`src/rtl/fifo_wr_arbiter.sv`:
```
// Round-robin write arbiter: grants one of NUM_REQ requesters a burst of up to MAX_BURST words into a FIFO.
// Latency: one IDLE arbitration cycle before each burst; data passes combinationally to the FIFO during GRANT.
// Backpressure: fifo_full drops the granted req_ready and stalls the burst indefinitely; the beat count is held.
module fifo_wr_arbiter #(
  parameter int DEPTH     = 8,
  parameter int WIDTH     = 8,
  parameter int NUM_REQ   = 4,
  parameter int MAX_BURST = 4
) (
  input  logic                       clk,
  input  logic                       rst_n,
  input  logic [NUM_REQ-1:0]         req_valid,
  input  logic [NUM_REQ*WIDTH-1:0]   req_data,
  input  logic [NUM_REQ-1:0]         req_last,
  output logic [NUM_REQ-1:0]         req_ready,
  output logic                       fifo_w_en,
  output logic [WIDTH-1:0]           fifo_data_in,
  input  logic                       fifo_full,
  output logic [$clog2(NUM_REQ)-1:0] grant_id,
  output logic                       busy
);

  localparam int IDW  = $clog2(NUM_REQ);
  localparam int CNTW = $clog2(MAX_BURST + 1);

  typedef enum logic {
    IDLE  = 1'b0,
    GRANT = 1'b1
  } state_t;

  state_t          state;
  state_t          state_nxt;
  logic [IDW-1:0]  grant_nxt;
  logic [IDW-1:0]  last_winner;
  logic [IDW-1:0]  last_winner_nxt;
  logic [IDW-1:0]  rr_pick;
  logic            rr_found;
  logic [CNTW-1:0] beat_cnt;
  logic [CNTW-1:0] beat_cnt_nxt;
  logic            burst_done;

  // Circular search for the first valid requester after the previous winner.
  always_comb begin : rr_search
    int             idx;
    logic [IDW-1:0] cur;
    idx      = 0;
    cur      = '0;
    rr_pick  = '0;
    rr_found = 1'b0;
    for (int k = 1; k <= NUM_REQ; k++) begin
      idx = int'(last_winner) + k;
      if (idx >= NUM_REQ) idx = idx - NUM_REQ;
      cur = IDW'(idx);
      if (!rr_found && req_valid[cur]) begin
        rr_pick  = cur;
        rr_found = 1'b1;
      end
    end
  end

  // Datapath and handshake outputs; everything is zero outside a grant.
  always_comb begin
    busy         = (state == GRANT);
    req_ready    = '0;
    fifo_w_en    = 1'b0;
    fifo_data_in = '0;
    if (state == GRANT) begin
      req_ready[grant_id] = !fifo_full;
      fifo_w_en           = req_valid[grant_id] && !fifo_full;
      fifo_data_in        = req_data[int'(grant_id)*WIDTH +: WIDTH];
    end
  end

  // The burst ends on the marked last word or on the beat that reaches the cap.
  always_comb begin
    burst_done = req_last[grant_id] || (beat_cnt == CNTW'(MAX_BURST - 1));
  end

  // Next-state: arbitrate in IDLE, count beats and detect burst end in GRANT.
  always_comb begin
    state_nxt       = state;
    grant_nxt       = grant_id;
    beat_cnt_nxt    = beat_cnt;
    last_winner_nxt = last_winner;
    case (state)
      IDLE: begin
        if (rr_found) begin
          state_nxt    = GRANT;
          grant_nxt    = rr_pick;
          beat_cnt_nxt = '0;
        end
      end
      GRANT: begin
        if (!req_valid[grant_id]) begin
          // Holder ran dry: give the slot back immediately.
          state_nxt       = IDLE;
          last_winner_nxt = grant_id;
        end else if (fifo_w_en) begin
          beat_cnt_nxt = beat_cnt + CNTW'(1);
          if (burst_done) begin
            state_nxt       = IDLE;
            last_winner_nxt = grant_id;
          end
        end
      end
      default: state_nxt = IDLE;
    endcase
  end

  // State registers; reset makes requester 0 the first winner.
  always_ff @(posedge clk or negedge rst_n) begin
    if (!rst_n) begin
      state       <= IDLE;
      grant_id    <= '0;
      beat_cnt    <= '0;
      last_winner <= IDW'(NUM_REQ - 1);
    end else begin
      state       <= state_nxt;
      grant_id    <= grant_nxt;
      beat_cnt    <= beat_cnt_nxt;
      last_winner <= last_winner_nxt;
    end
  end

endmodule

```
`config.mk`:
```
export PLATFORM = ihp-sg13g2
export DESIGN_NAME = fifo_wr_arbiter
export DESIGN_NICKNAME = d
export VERILOG_FILES = /design/src/rtl/fifo_wr_arbiter.sv
export SDC_FILE = /design/constraint.sdc
export NUM_CORES = 1
export LEC_CHECK = 0
export BUFFER_PORTS_ARGS = -buffer_cell sg13g2_buf_2
export CAP_MARGIN = 10
export CORE_AREA = 20 20 83 86
export DETAILED_ROUTE_END_ITERATION = 6
export DIE_AREA = 0 0 103 106
export PLACE_DENSITY = 0.7
export SYNTH_ARGS = -nofsm -noshare
export SYNTH_HDL_FRONTEND = slang
export SYNTH_SLANG_ARGS = --single-unit
```
`constraint.sdc`:
```
create_clock -name clk -period 1.4 [get_ports clk]
set_clock_uncertainty 0.2 [all_clocks]
set_input_delay 0.14 -clock clk [delete_from_list [all_inputs] [get_ports clk]]
set_output_delay 0.14 -clock clk [all_outputs]
set_load 0.02 [all_outputs]
```
`ihp-sg13g2_excerpts/config.mk`:
```
# Excerpt of ihp-sg13g2/config.mk
# The design's config.mk overrides what is set with ?=.
export DONT_USE_CELLS += \
sg13g2_lgcp_1 \
sg13g2_sighold \
sg13g2_slgcp_1 \
sg13g2_dfrbp_2
export CORE_MARGIN ?= 17.5
export PLACE_DENSITY ?= 0.65
export MIN_ROUTING_LAYER    ?= Metal2
export MAX_ROUTING_LAYER    ?= Metal5
```
`ihp-sg13g2_excerpts/tech.lef`:
```
# Excerpt of ihp-sg13g2/lef/sg13g2_tech.lef
LAYER Metal2
  TYPE ROUTING ;
  DIRECTION VERTICAL ;
  PITCH 0.48 ;
  WIDTH 0.20 ;
END Metal2
LAYER Metal3
  TYPE ROUTING ;
  DIRECTION HORIZONTAL ;
  PITCH 0.42 ;
  WIDTH 0.20 ;
END Metal3
LAYER Metal4
  TYPE ROUTING ;
  DIRECTION VERTICAL ;
  PITCH 0.48 ;
  WIDTH 0.20 ;
END Metal4
LAYER Metal5
  TYPE ROUTING ;
  DIRECTION HORIZONTAL ;
  PITCH 0.42 ;
  WIDTH 0.20 ;
END Metal5
# Excerpt of ihp-sg13g2/lef/sg13g2_stdcell.lef
SITE CoreSite
  CLASS CORE ;
  SIZE 0.48 BY 3.78 ;
END CoreSite
```
`ihp-sg13g2_excerpts/setRC.tcl`:
```
# Excerpt of ihp-sg13g2/setRC.tcl
# kohm/um and pF/um, for estimates until the routed wires are extracted.
set_layer_rc -layer Metal2 -resistance 2.53519E-03 -capacitance 1.69121E-04
set_layer_rc -layer Metal3 -resistance 1.54329E-03 -capacitance 1.82832E-04
set_layer_rc -layer Metal4 -resistance 6.31424E-04 -capacitance 1.66454E-04
set_layer_rc -layer Metal5 -resistance 6.84051E-04 -capacitance 8.57431E-05
set_wire_rc -signal -resistance 2.07259E-03 -capacitance 1.73072E-04
set_wire_rc -clock -resistance 2.48603E-03 -capacitance 1.44812E-04
```
`ihp-sg13g2_excerpts/cells.lib`:
```
/* Excerpt of the cell library that the flow read, with its values unchanged. Cells: for some kinds
   of gate, the type with the most total area after synthesis. Some cells of the worst setup path
   after layout are included. Some of that path's arcs have their delay table, with only the index
   points near the path's slews and loads. Where several tables fit an arc's edges, the slowest sets
   its delay; tables that set no delay on this path are left out. Everything else is left out. */
/* ihp-sg13g2/lib/sg13g2_stdcell_typ_1p20V_25C.lib */
library (sg13g2_stdcell_typ_1p20V_25C) {
  delay_model : table_lookup;
  capacitive_load_unit (1,pf);
  leakage_power_unit : "1pW";
  time_unit : "1ns";
  voltage_unit : "1V";
  nom_temperature : 25;
  nom_voltage : 1.2;
  operating_conditions (sg13g2_stdcell_typ_1p20V_25C) {
    process : 1;
    temperature : 25;
    voltage : 1.2;
  }
  lu_table_template (TIMING_DELAY_7x7ds1) {
    variable_1 : input_net_transition;
    variable_2 : total_output_net_capacitance;
  }
  cell (sg13g2_a21o_1) {
    area : 12.7008;
    cell_leakage_power : 158.296;
    pin (X) {
      direction : "output";
      function : "((A1*A2)+B1)";
    }
    pin (A1) {
      direction : "input";
      capacitance : 0.00271758;
    }
    pin (A2) {
      direction : "input";
      capacitance : 0.00280734;
    }
    pin (B1) {
      direction : "input";
      capacitance : 0.00263163;
    }
  }
  cell (sg13g2_and2_1) {
    area : 9.072;
    cell_leakage_power : 137.61;
    pin (X) {
      direction : "output";
      function : "(A*B)";
      timing () {
        related_pin : "B";
        timing_sense : positive_unate;
        timing_type : combinational;
        cell_fall (TIMING_DELAY_7x7ds1) {
          index_1 ("0.0186, 0.0966");
          index_2 ("0.001, 0.0234");
          values ( \
            "0.0614448, 0.117965", \
            "0.0973659, 0.155017" \
          );
        }
      }
    }
    pin (A) {
      direction : "input";
      capacitance : 0.00254256;
    }
    pin (B) {
      direction : "input";
      capacitance : 0.00253612;
    }
  }
  cell (sg13g2_buf_2) {
    area : 9.072;
    pin (X) {
      direction : "output";
      function : "A";
      timing () {
        related_pin : "A";
        timing_sense : positive_unate;
        timing_type : combinational;
        cell_fall (TIMING_DELAY_7x7ds1) {
          index_1 ("0.0186, 0.0966, 0.174");
          index_2 ("0.001, 0.0468, 0.078");
          values ( \
            "0.0610477, 0.122568, 0.157706", \
            "0.0973287, 0.160149, 0.195372", \
            "0.121182, 0.185907, 0.221283" \
          );
        }
      }
    }
    pin (A) {
      direction : "input";
      capacitance : 0.00261926;
    }
  }
  cell (sg13g2_buf_8) {
    area : 23.5872;
    pin (X) {
      direction : "output";
      function : "A";
      timing () {
        related_pin : "A";
        timing_sense : positive_unate;
        timing_type : combinational;
        cell_rise (TIMING_DELAY_7x7ds1) {
          index_1 ("0.0186, 0.0966");
          index_2 ("0.001, 0.1872");
          values ( \
            "0.0558704, 0.128711", \
            "0.0936785, 0.167695" \
          );
        }
      }
    }
    pin (A) {
      direction : "input";
      capacitance : 0.00856578;
    }
  }
  cell (sg13g2_dfrbpq_1) {
    area : 48.9888;
    cell_leakage_power : 510.516;
    pin (Q) {
      direction : "output";
      function : "IQ";
    }
    pin (CLK) {
      direction : "input";
      capacitance : 0.00276968;
    }
    pin (D) {
      direction : "input";
      capacitance : 0.00141962;
    }
    pin (RESET_B) {
      direction : "input";
      capacitance : 0.00508666;
    }
    ff (IQ,IQN) {
      clear : "RESET_B'";
      clocked_on : "CLK";
      next_state : "D";
    }
  }
  cell (sg13g2_dfrbpq_2) {
    area : 50.8032;
    pin (Q) {
      direction : "output";
      function : "IQ";
      timing () {
        related_pin : "CLK";
        timing_sense : non_unate;
        timing_type : rising_edge;
        cell_rise (TIMING_DELAY_7x7ds1) {
          index_1 ("0.0186, 0.0966, 0.174");
          index_2 ("0.001, 0.0468");
          values ( \
            "0.167479, 0.239245", \
            "0.205028, 0.276785", \
            "0.230715, 0.302456" \
          );
        }
      }
    }
    pin (CLK) {
      direction : "input";
      capacitance : 0.00277906;
    }
    pin (D) {
      direction : "input";
      capacitance : 0.00142328;
    }
    pin (RESET_B) {
      direction : "input";
      capacitance : 0.00513072;
    }
    ff (IQ,IQN) {
      clear : "RESET_B'";
      clocked_on : "CLK";
      next_state : "D";
    }
  }
  cell (sg13g2_mux4_1) {
    area : 38.1024;
    cell_leakage_power : 464.975;
    pin (X) {
      direction : "output";
      function : "(A0*(!S0*!S1))+(A1*(S0*!S1))+(A2*(!S0*S1))+(A3*(S0*S1))";
      timing () {
        related_pin : "S0";
        timing_sense : negative_unate;
        timing_type : combinational;
        when : "(A2 * !A3 * S1)";
        cell_fall (TIMING_DELAY_7x7ds1) {
          index_1 ("0.0186, 0.0966");
          index_2 ("0.001, 0.0234");
          values ( \
            "0.194835, 0.275779", \
            "0.234428, 0.315231" \
          );
        }
      }
    }
    pin (A0) {
      direction : "input";
      capacitance : 0.0027824;
    }
    pin (A1) {
      direction : "input";
      capacitance : 0.00275974;
    }
    pin (A2) {
      direction : "input";
      capacitance : 0.00278105;
    }
    pin (A3) {
      direction : "input";
      capacitance : 0.00284281;
    }
    pin (S0) {
      direction : "input";
      capacitance : 0.00824878;
    }
    pin (S1) {
      direction : "input";
      capacitance : 0.00501805;
    }
  }
  cell (sg13g2_nand2b_1) {
    area : 9.072;
    cell_leakage_power : 128.618;
    pin (Y) {
      direction : "output";
      function : "!(!A_N*B)";
    }
    pin (A_N) {
      direction : "input";
      capacitance : 0.00224218;
    }
    pin (B) {
      direction : "input";
      capacitance : 0.00302537;
    }
  }
}
```
# Yosys cells after proc, flatten, opt, wreduce, memory -nomap -nowiden
# Index checks and enable logic that the tools add are counted.
[word_totals]
inputBits = 43
register_bits = 8
elab_cells = 86
[op_classes]
magnitude_cmp = 10
muxes = 41
bitwise = 2
reduce_logical = 13
shift = 1
eq_ne = 6
add_sub_neg = 9
[op_table]
columns = ["op", "count"]
rows = [
  ["variable part select 32 x 6 -> 8 bit", 1],
  ["two-way mux 2 bit", 11],
  ["two-way mux 1 bit", 16],
  ["less-than comparator 2 x 3 -> 1 bit, second input constant", 5],
  ["binary-select mux 1 bit (select 2 bit)", 6],
  [">= comparator 3 bit, second input constant", 3],
  ["two-way mux 3 bit", 3],
  ["two-way mux 8 bit", 1],
  ["!= test 2 bit, second input constant", 4],
  ["subtractor 2 x 1 -> 2 bit, second input constant", 4],
  ["adder 2 x 2 -> 3 bit, second input constant", 2],
  ["case mux 3 bit (2 select lines)", 1],
  ["AND reduction 3 bit", 2],
  ["logical AND 1 bit", 5],
  ["adder 2 x 3 -> 4 bit, second input constant", 1],
  ["bitwise AND 4 bit", 1],
  [">= comparator 4 x 3 -> 1 bit, second input constant", 1],
  ["zero test 1 bit", 4],
  ["two-way mux 4 bit", 1],
  ["adder 2 x 1 -> 3 bit, second input constant", 1],
  ["adder 3 x 1 -> 3 bit, second input constant", 1],
  ["equality test 3 x 2 -> 1 bit, second input constant", 1],
  ["demux 1 bit (select 2 bit)", 1],
  [">= comparator 2 x 1 -> 1 bit, second input constant", 1],
  ["other kinds (5)", 5],
]

# Longest topological paths before layout
[logic_depth]
depth_word = 17
depth_mapped = 6
ltp_nobuf = 5

# Worst setup path before layout
# No wires, ideal clock.
[synth_timing]
path_type = "register -> register"
from = "register grant_id[0]"
to = "register beat_cnt[1]"
arrival_ns = 0.947
required_time_ns = 1.083
path_stages_with_launch = 7
setup_time_ns = 0.117
setup_slack_ns = 0.136
path_cell_list = "dfrbpq_1 buf_16 mux4_1 nand2_2 inv_4 nor2_2 a21o_1"
[synth_between]
elab_chain_cells = 6
elab_cells_between_ends = 7
cone_classes = "eq/ne (2); mux (3); reduce/logical (2)"
[synth_lines]
columns = ["item", "line_no", "text"]
rows = [
  ["start: declaration", "19", "output logic [$clog2(NUM_REQ)-1:0] grant_id,"],
  ["start signal: assignment", "119", "grant_id <= grant_nxt;"],
  ["binary-select mux 1 bit (select 2 bit)", "69", "fifo_w_en = req_valid[grant_id] && !fifo_full;"],
  ["two-way mux 1 bit (implied by the code)", "69", ""],
  ["logical AND 1 bit", "69", ""],
  ["two-way mux 1 bit", "67", "if (state == GRANT) begin"],
  ["via fifo_w_en", "16", "output logic fifo_w_en,"],
  ["!= test 2 bit (no line)", "--", ""],
  ["AND reduction 3 bit (no line)", "--", ""],
  ["end signal: assignment", "120", "beat_cnt <= beat_cnt_nxt;"],
  ["end: declaration", "38", "logic [CNTW-1:0] beat_cnt;"],
]
# The timed path passes the listed nets, and every way through them passes these cells. The select of a mux whose other input is x is not followed.
# A chain may end at the register's enable or synchronous reset.

# Worst setup path in the final report
[layout_timing]
from = "register grant_id[0]"
to = "output port fifo_data_in[7]"
[layout_between]
elab_chain_cells = 2
[layout_lines]
columns = ["item", "line_no", "text"]
rows = [
  ["variable part select 32 x 6 -> 8 bit", "70", "fifo_data_in = req_data[int'(grant_id)*WIDTH +: WIDTH];"],
  ["two-way mux 8 bit", "67", ""],
  ["end: declaration", "17", "output logic [WIDTH-1:0] fifo_data_in,"],
]
# Every way passes these cells.

# Cells and area after synthesis, for the excerpt's cell types
[synth_cell_usage]
columns = ["lib_cell", "count", "total_area_um2"]
rows = [
  ["dfrbpq_1", 8, 391.9],
  ["mux4_1", 9, 342.9],
  ["and2_1", 9, 81.6],
  ["nand2b_1", 6, 54.4],
  ["a21o_1", 4, 50.8],
  ["buf_2", 1, 9.1],
  ["types not in the excerpt (21)", 54, 576.9],
  ["total", 91, 1507.7],
]

# Cell delays on the worst setup path of the routed design
# Extracted parasitics: loads include the wires, and delays are computed at the effective capacitance, not at the whole load.
[layout_launch]
path_type = "register -> output"
launch_clock_arrival_ns = 0.1529
[layout_path_arcs]
columns = ["lib_cell", "arc", "edges", "wire_delay_in_ns", "input_transition_ns", "output_load_pF", "cell_delay_ns"]
rows = [
  ["dfrbpq_2", "CLK to Q", "rise to rise", 0.0000, 0.0530, 0.0359, 0.2386],
  ["buf_8", "A to X", "rise to rise", 0.0003, 0.0832, 0.0610, 0.1107],
  ["buf_8", "A to X", "rise to rise", 0.0004, 0.0442, 0.0586, 0.0905],
  ["mux4_1", "S0 to X", "rise to fall", 0.0010, 0.0417, 0.0070, 0.2281],
  ["and2_1", "B to X", "fall to fall", 0.0001, 0.0489, 0.0039, 0.0828],
  ["buf_2", "A to X", "fall to fall", 0.0000, 0.0243, 0.0232, 0.0933],
]
[layout_capture]
arrival_ns = 0.9990
required_time_ns = 1.0600
setup_slack_ns = 0.0610

==> impl_metrics.ini <==
[clock_tree]
h-tree-depth = 1
cts_tree = built
numCtsBuffers = 3
cts.sinks = 8
ctsHoldBuffers = 0
insertion_delay_ps = 150
clk_pin_slew_ps = 50
cts_max_path_buffers = 2
cts_root_buf = buf_2

[sta]
rsz0062_at_grt = no
tightest_slew_ps = 203
finalCritPeriodShare_pct = 95.6
slew_viol_final = 0
drv_fanout = 0
relSlewSlack_pct = 91.9
clock.fmax_mhz = 747
finalHoldViolations = 0
finalCriticalPeriod_ps = 1340
fin_tns_setup_ps = 0
setup_viol = 0

[pwr]
pwr_density_cell_mw_per_mm2 = 868
peakVddDrop_mv = 11.0
leakage_nw = 117
p_total_mw = 1.80

[die]
die_h_um = 106
die_w_um = 103
core_area_mm2 = 0.00377
rows = 16
dieArea_mm2 = 0.0109
start_util_pct = 40.0
taps = 0
io_pins = 59

[final_layout]
fin_nets = 199
drive_gt1_share_pct = 44.2
fill_cells = 236
diodes = 0
area_delta_synth_final_pct = 37.3

[detailed_routing]
drt_first_pass_iters = 4
dr.first_iter.drc_count = 79
vias = 902
post_drt_via_cell_ratio = 5.86
drc = 0
wl_per_cell_um = 29.8
wl_um = 4590
postRouteAntennaNets = 0

[synth]
synth.cell_area_mm2 = 0.00151
synth.distinct_cells = 27
syn_nets = 134
synth_top_area_share_pct = 26.0
synth_common_cells = and2_1 (9), mux4_1 (9), dfrbpq_1 (8), nor2_1 (7), nand2b_1 (6)
ys_warn_count = 1
avgSynthCellArea_um2 = 16.6
synth.area.top_cells = dfrbpq_1 (26%), mux4_1 (23%), mux2_1 (6.0%), and2_1 (5.4%), nand2b_1 (3.6%)
yosysTopAreaCell = dfrbpq_1
synthCells = 91
ys_seq_area_share_pct = 26.0
synth-main-ff-cell = dfrbpq_1
synth-seq-cells = 8

[setup_path]
crit_chain = buf_8 -> buf_8 -> mux4_1 -> and2_1 -> buf_2
critPathSlowestCell = dfrbpq_2
required_ps = 1060
crit_arrival_ps = 1000
crit_path_max_incr_delay_ps = 240
crit_top_cell = buf_8
crit_fanout = 7
end_kind = output pin
crit_type = reg2out
cp-start-kind = flop

[place]
gp_congestion = 0.607
port_buffers = 58
dp.final_hpwl_um = 3970

[global_route]
grt_pass1_wl_um = 6700
grtUsageTotal_pct = 5.70
grt_max_degree = 9
antenna_found_initial = 0
grt_overflow_total = 0
grt_pass1_vias = 944

[outcome]
status = finished, final reports clean

[flow_run]
drv_cap = 0

[min_path]
hp-class = in2async
[state kept, by name (all words and copies together) (netlist names)]
| signal | count |
|---|---|
| last_winner | 2 |
| grant_id | 2 |
| beat_cnt | 3 |
| busy | 1 |
[final cells by class]
| class | count | area (um2) | share of cell area (%) |
|---|---|---|---|
| Multi-Input combinational cell | 74 | 1010 | 48.9 |
| Clock buffer | 3 | 27.2 | 1.31 |
| Inverter | 4 | 27.2 | 1.31 |
| Timing Repair Buffer | 65 | 610 | 29.4 |
| Sequential cell | 8 | 394 | 19.0 |
[cells by family after synthesis]
logic type      Yosys count  synth area share [%]
compound gates           14                  9.98
buf+inv                   9                  6.86
flops                     8                  26.0
mux                      14                  28.8
simple gates             46                  28.4
[cells in the final DEF (no fill, tap or decap), types with 3 or more instances in the layout]
cell | netlist | routed
mux4_1 | 9 | 9
a21oi_1 | 4 | 4
nor2b_1 | 3 | 3
o21ai_1 | 3 | 3
nand2b_1 | 6 | 6
nand2_1 | 4 | 4
dfrbpq_1 | 8 | 7
inv_1 | 3 | 3
buf_1 | 3 | 5
and2_1 | 9 | 9
buf_2 | 1 | 61
nand3b_1 | 4 | 4
a21o_1 | 4 | 4
nor2_1 | 7 | 7
nand4_1 | 3 | 3
mux2_1 | 5 | 5
[metrics by stage]
| stage | utilization (%) | cell area, um2 | worst slack [ps] | std cells | hold WS [ps] |
|---|---|---|---|---|---|
| after detailed placement | 53.9 | 2030 | 158 | 150 | 128 |
| after floorplan | - | 1510 | 136 | 91 | 37.0 |
| after CTS | 54.7 | 2060 | 53.1 | 153 | 45.5 |
| after global routing | 54.9 | 2070 | 3.94 | 154 | 38.4 |
| final | 54.9 | 2070 | 61.0 | 154 | 40.7 |
| after global placement | 53.9 | 2030 | 199 | 150 | 135 |
[power breakdown]
| group | switching [mW] | internal, mW |
|---|---|---|
| clock | 0.0504 | 0.0424 |
| sequential | 0.0985 | 0.448 |
| combinational | 0.514 | 0.643 |
[worst max-delay path: cells and delay by family, from the launching register on]
kind / cells / cell delay, ps
flops: 1 / 240
mux: 1 / 230
buf+inv: 3 / 290
simple gates: 1 / 80
[per-layer routing]
metal   up-vias  wire length, um  global-route usage, %
Metal4        0              110                  0.184
Metal2      411             2490                   15.1
Metal1      475                -                      -
Metal3       16             1990                   8.53
Metal5        -                0                      0
[timing repair]
item / in CTS / in global routing
setup endpoints to repair: 2 / 1
setup buffers: 0 / 1
pin swaps: 0 / 0
gates resized for setup: 1 / 0
[path summary, 6_finish.rpt]
| check | slack (ps) | end | depth (start not counted) | start |
|---|---|---|---|---|
| max | 60 | fifo_data_in[7] | 5 | grant_id[0]$_DFFE_PN0P_ |
| min | 40 | grant_id[0]$_DFFE_PN0P_ | 1 | rst_n |
| max reg2reg | 160 | last_winner[1]$_DFFE_PN1P_ | 4 | grant_id[1]$_DFFE_PN0P_ |
| min reg2reg | 150 | beat_cnt[2]$_DFFE_PN0P_ | 1 | beat_cnt[2]$_DFFE_PN0P_ |
| max in group asynchronous | 930 | beat_cnt[0]$_DFFE_PN0P_ | 1 | rst_n |
| min in group clk | 80 | grant_id[0]$_DFFE_PN0P_ | 3 | req_valid[2] |
No activity file was read; power rests on OpenSTA's default activity.
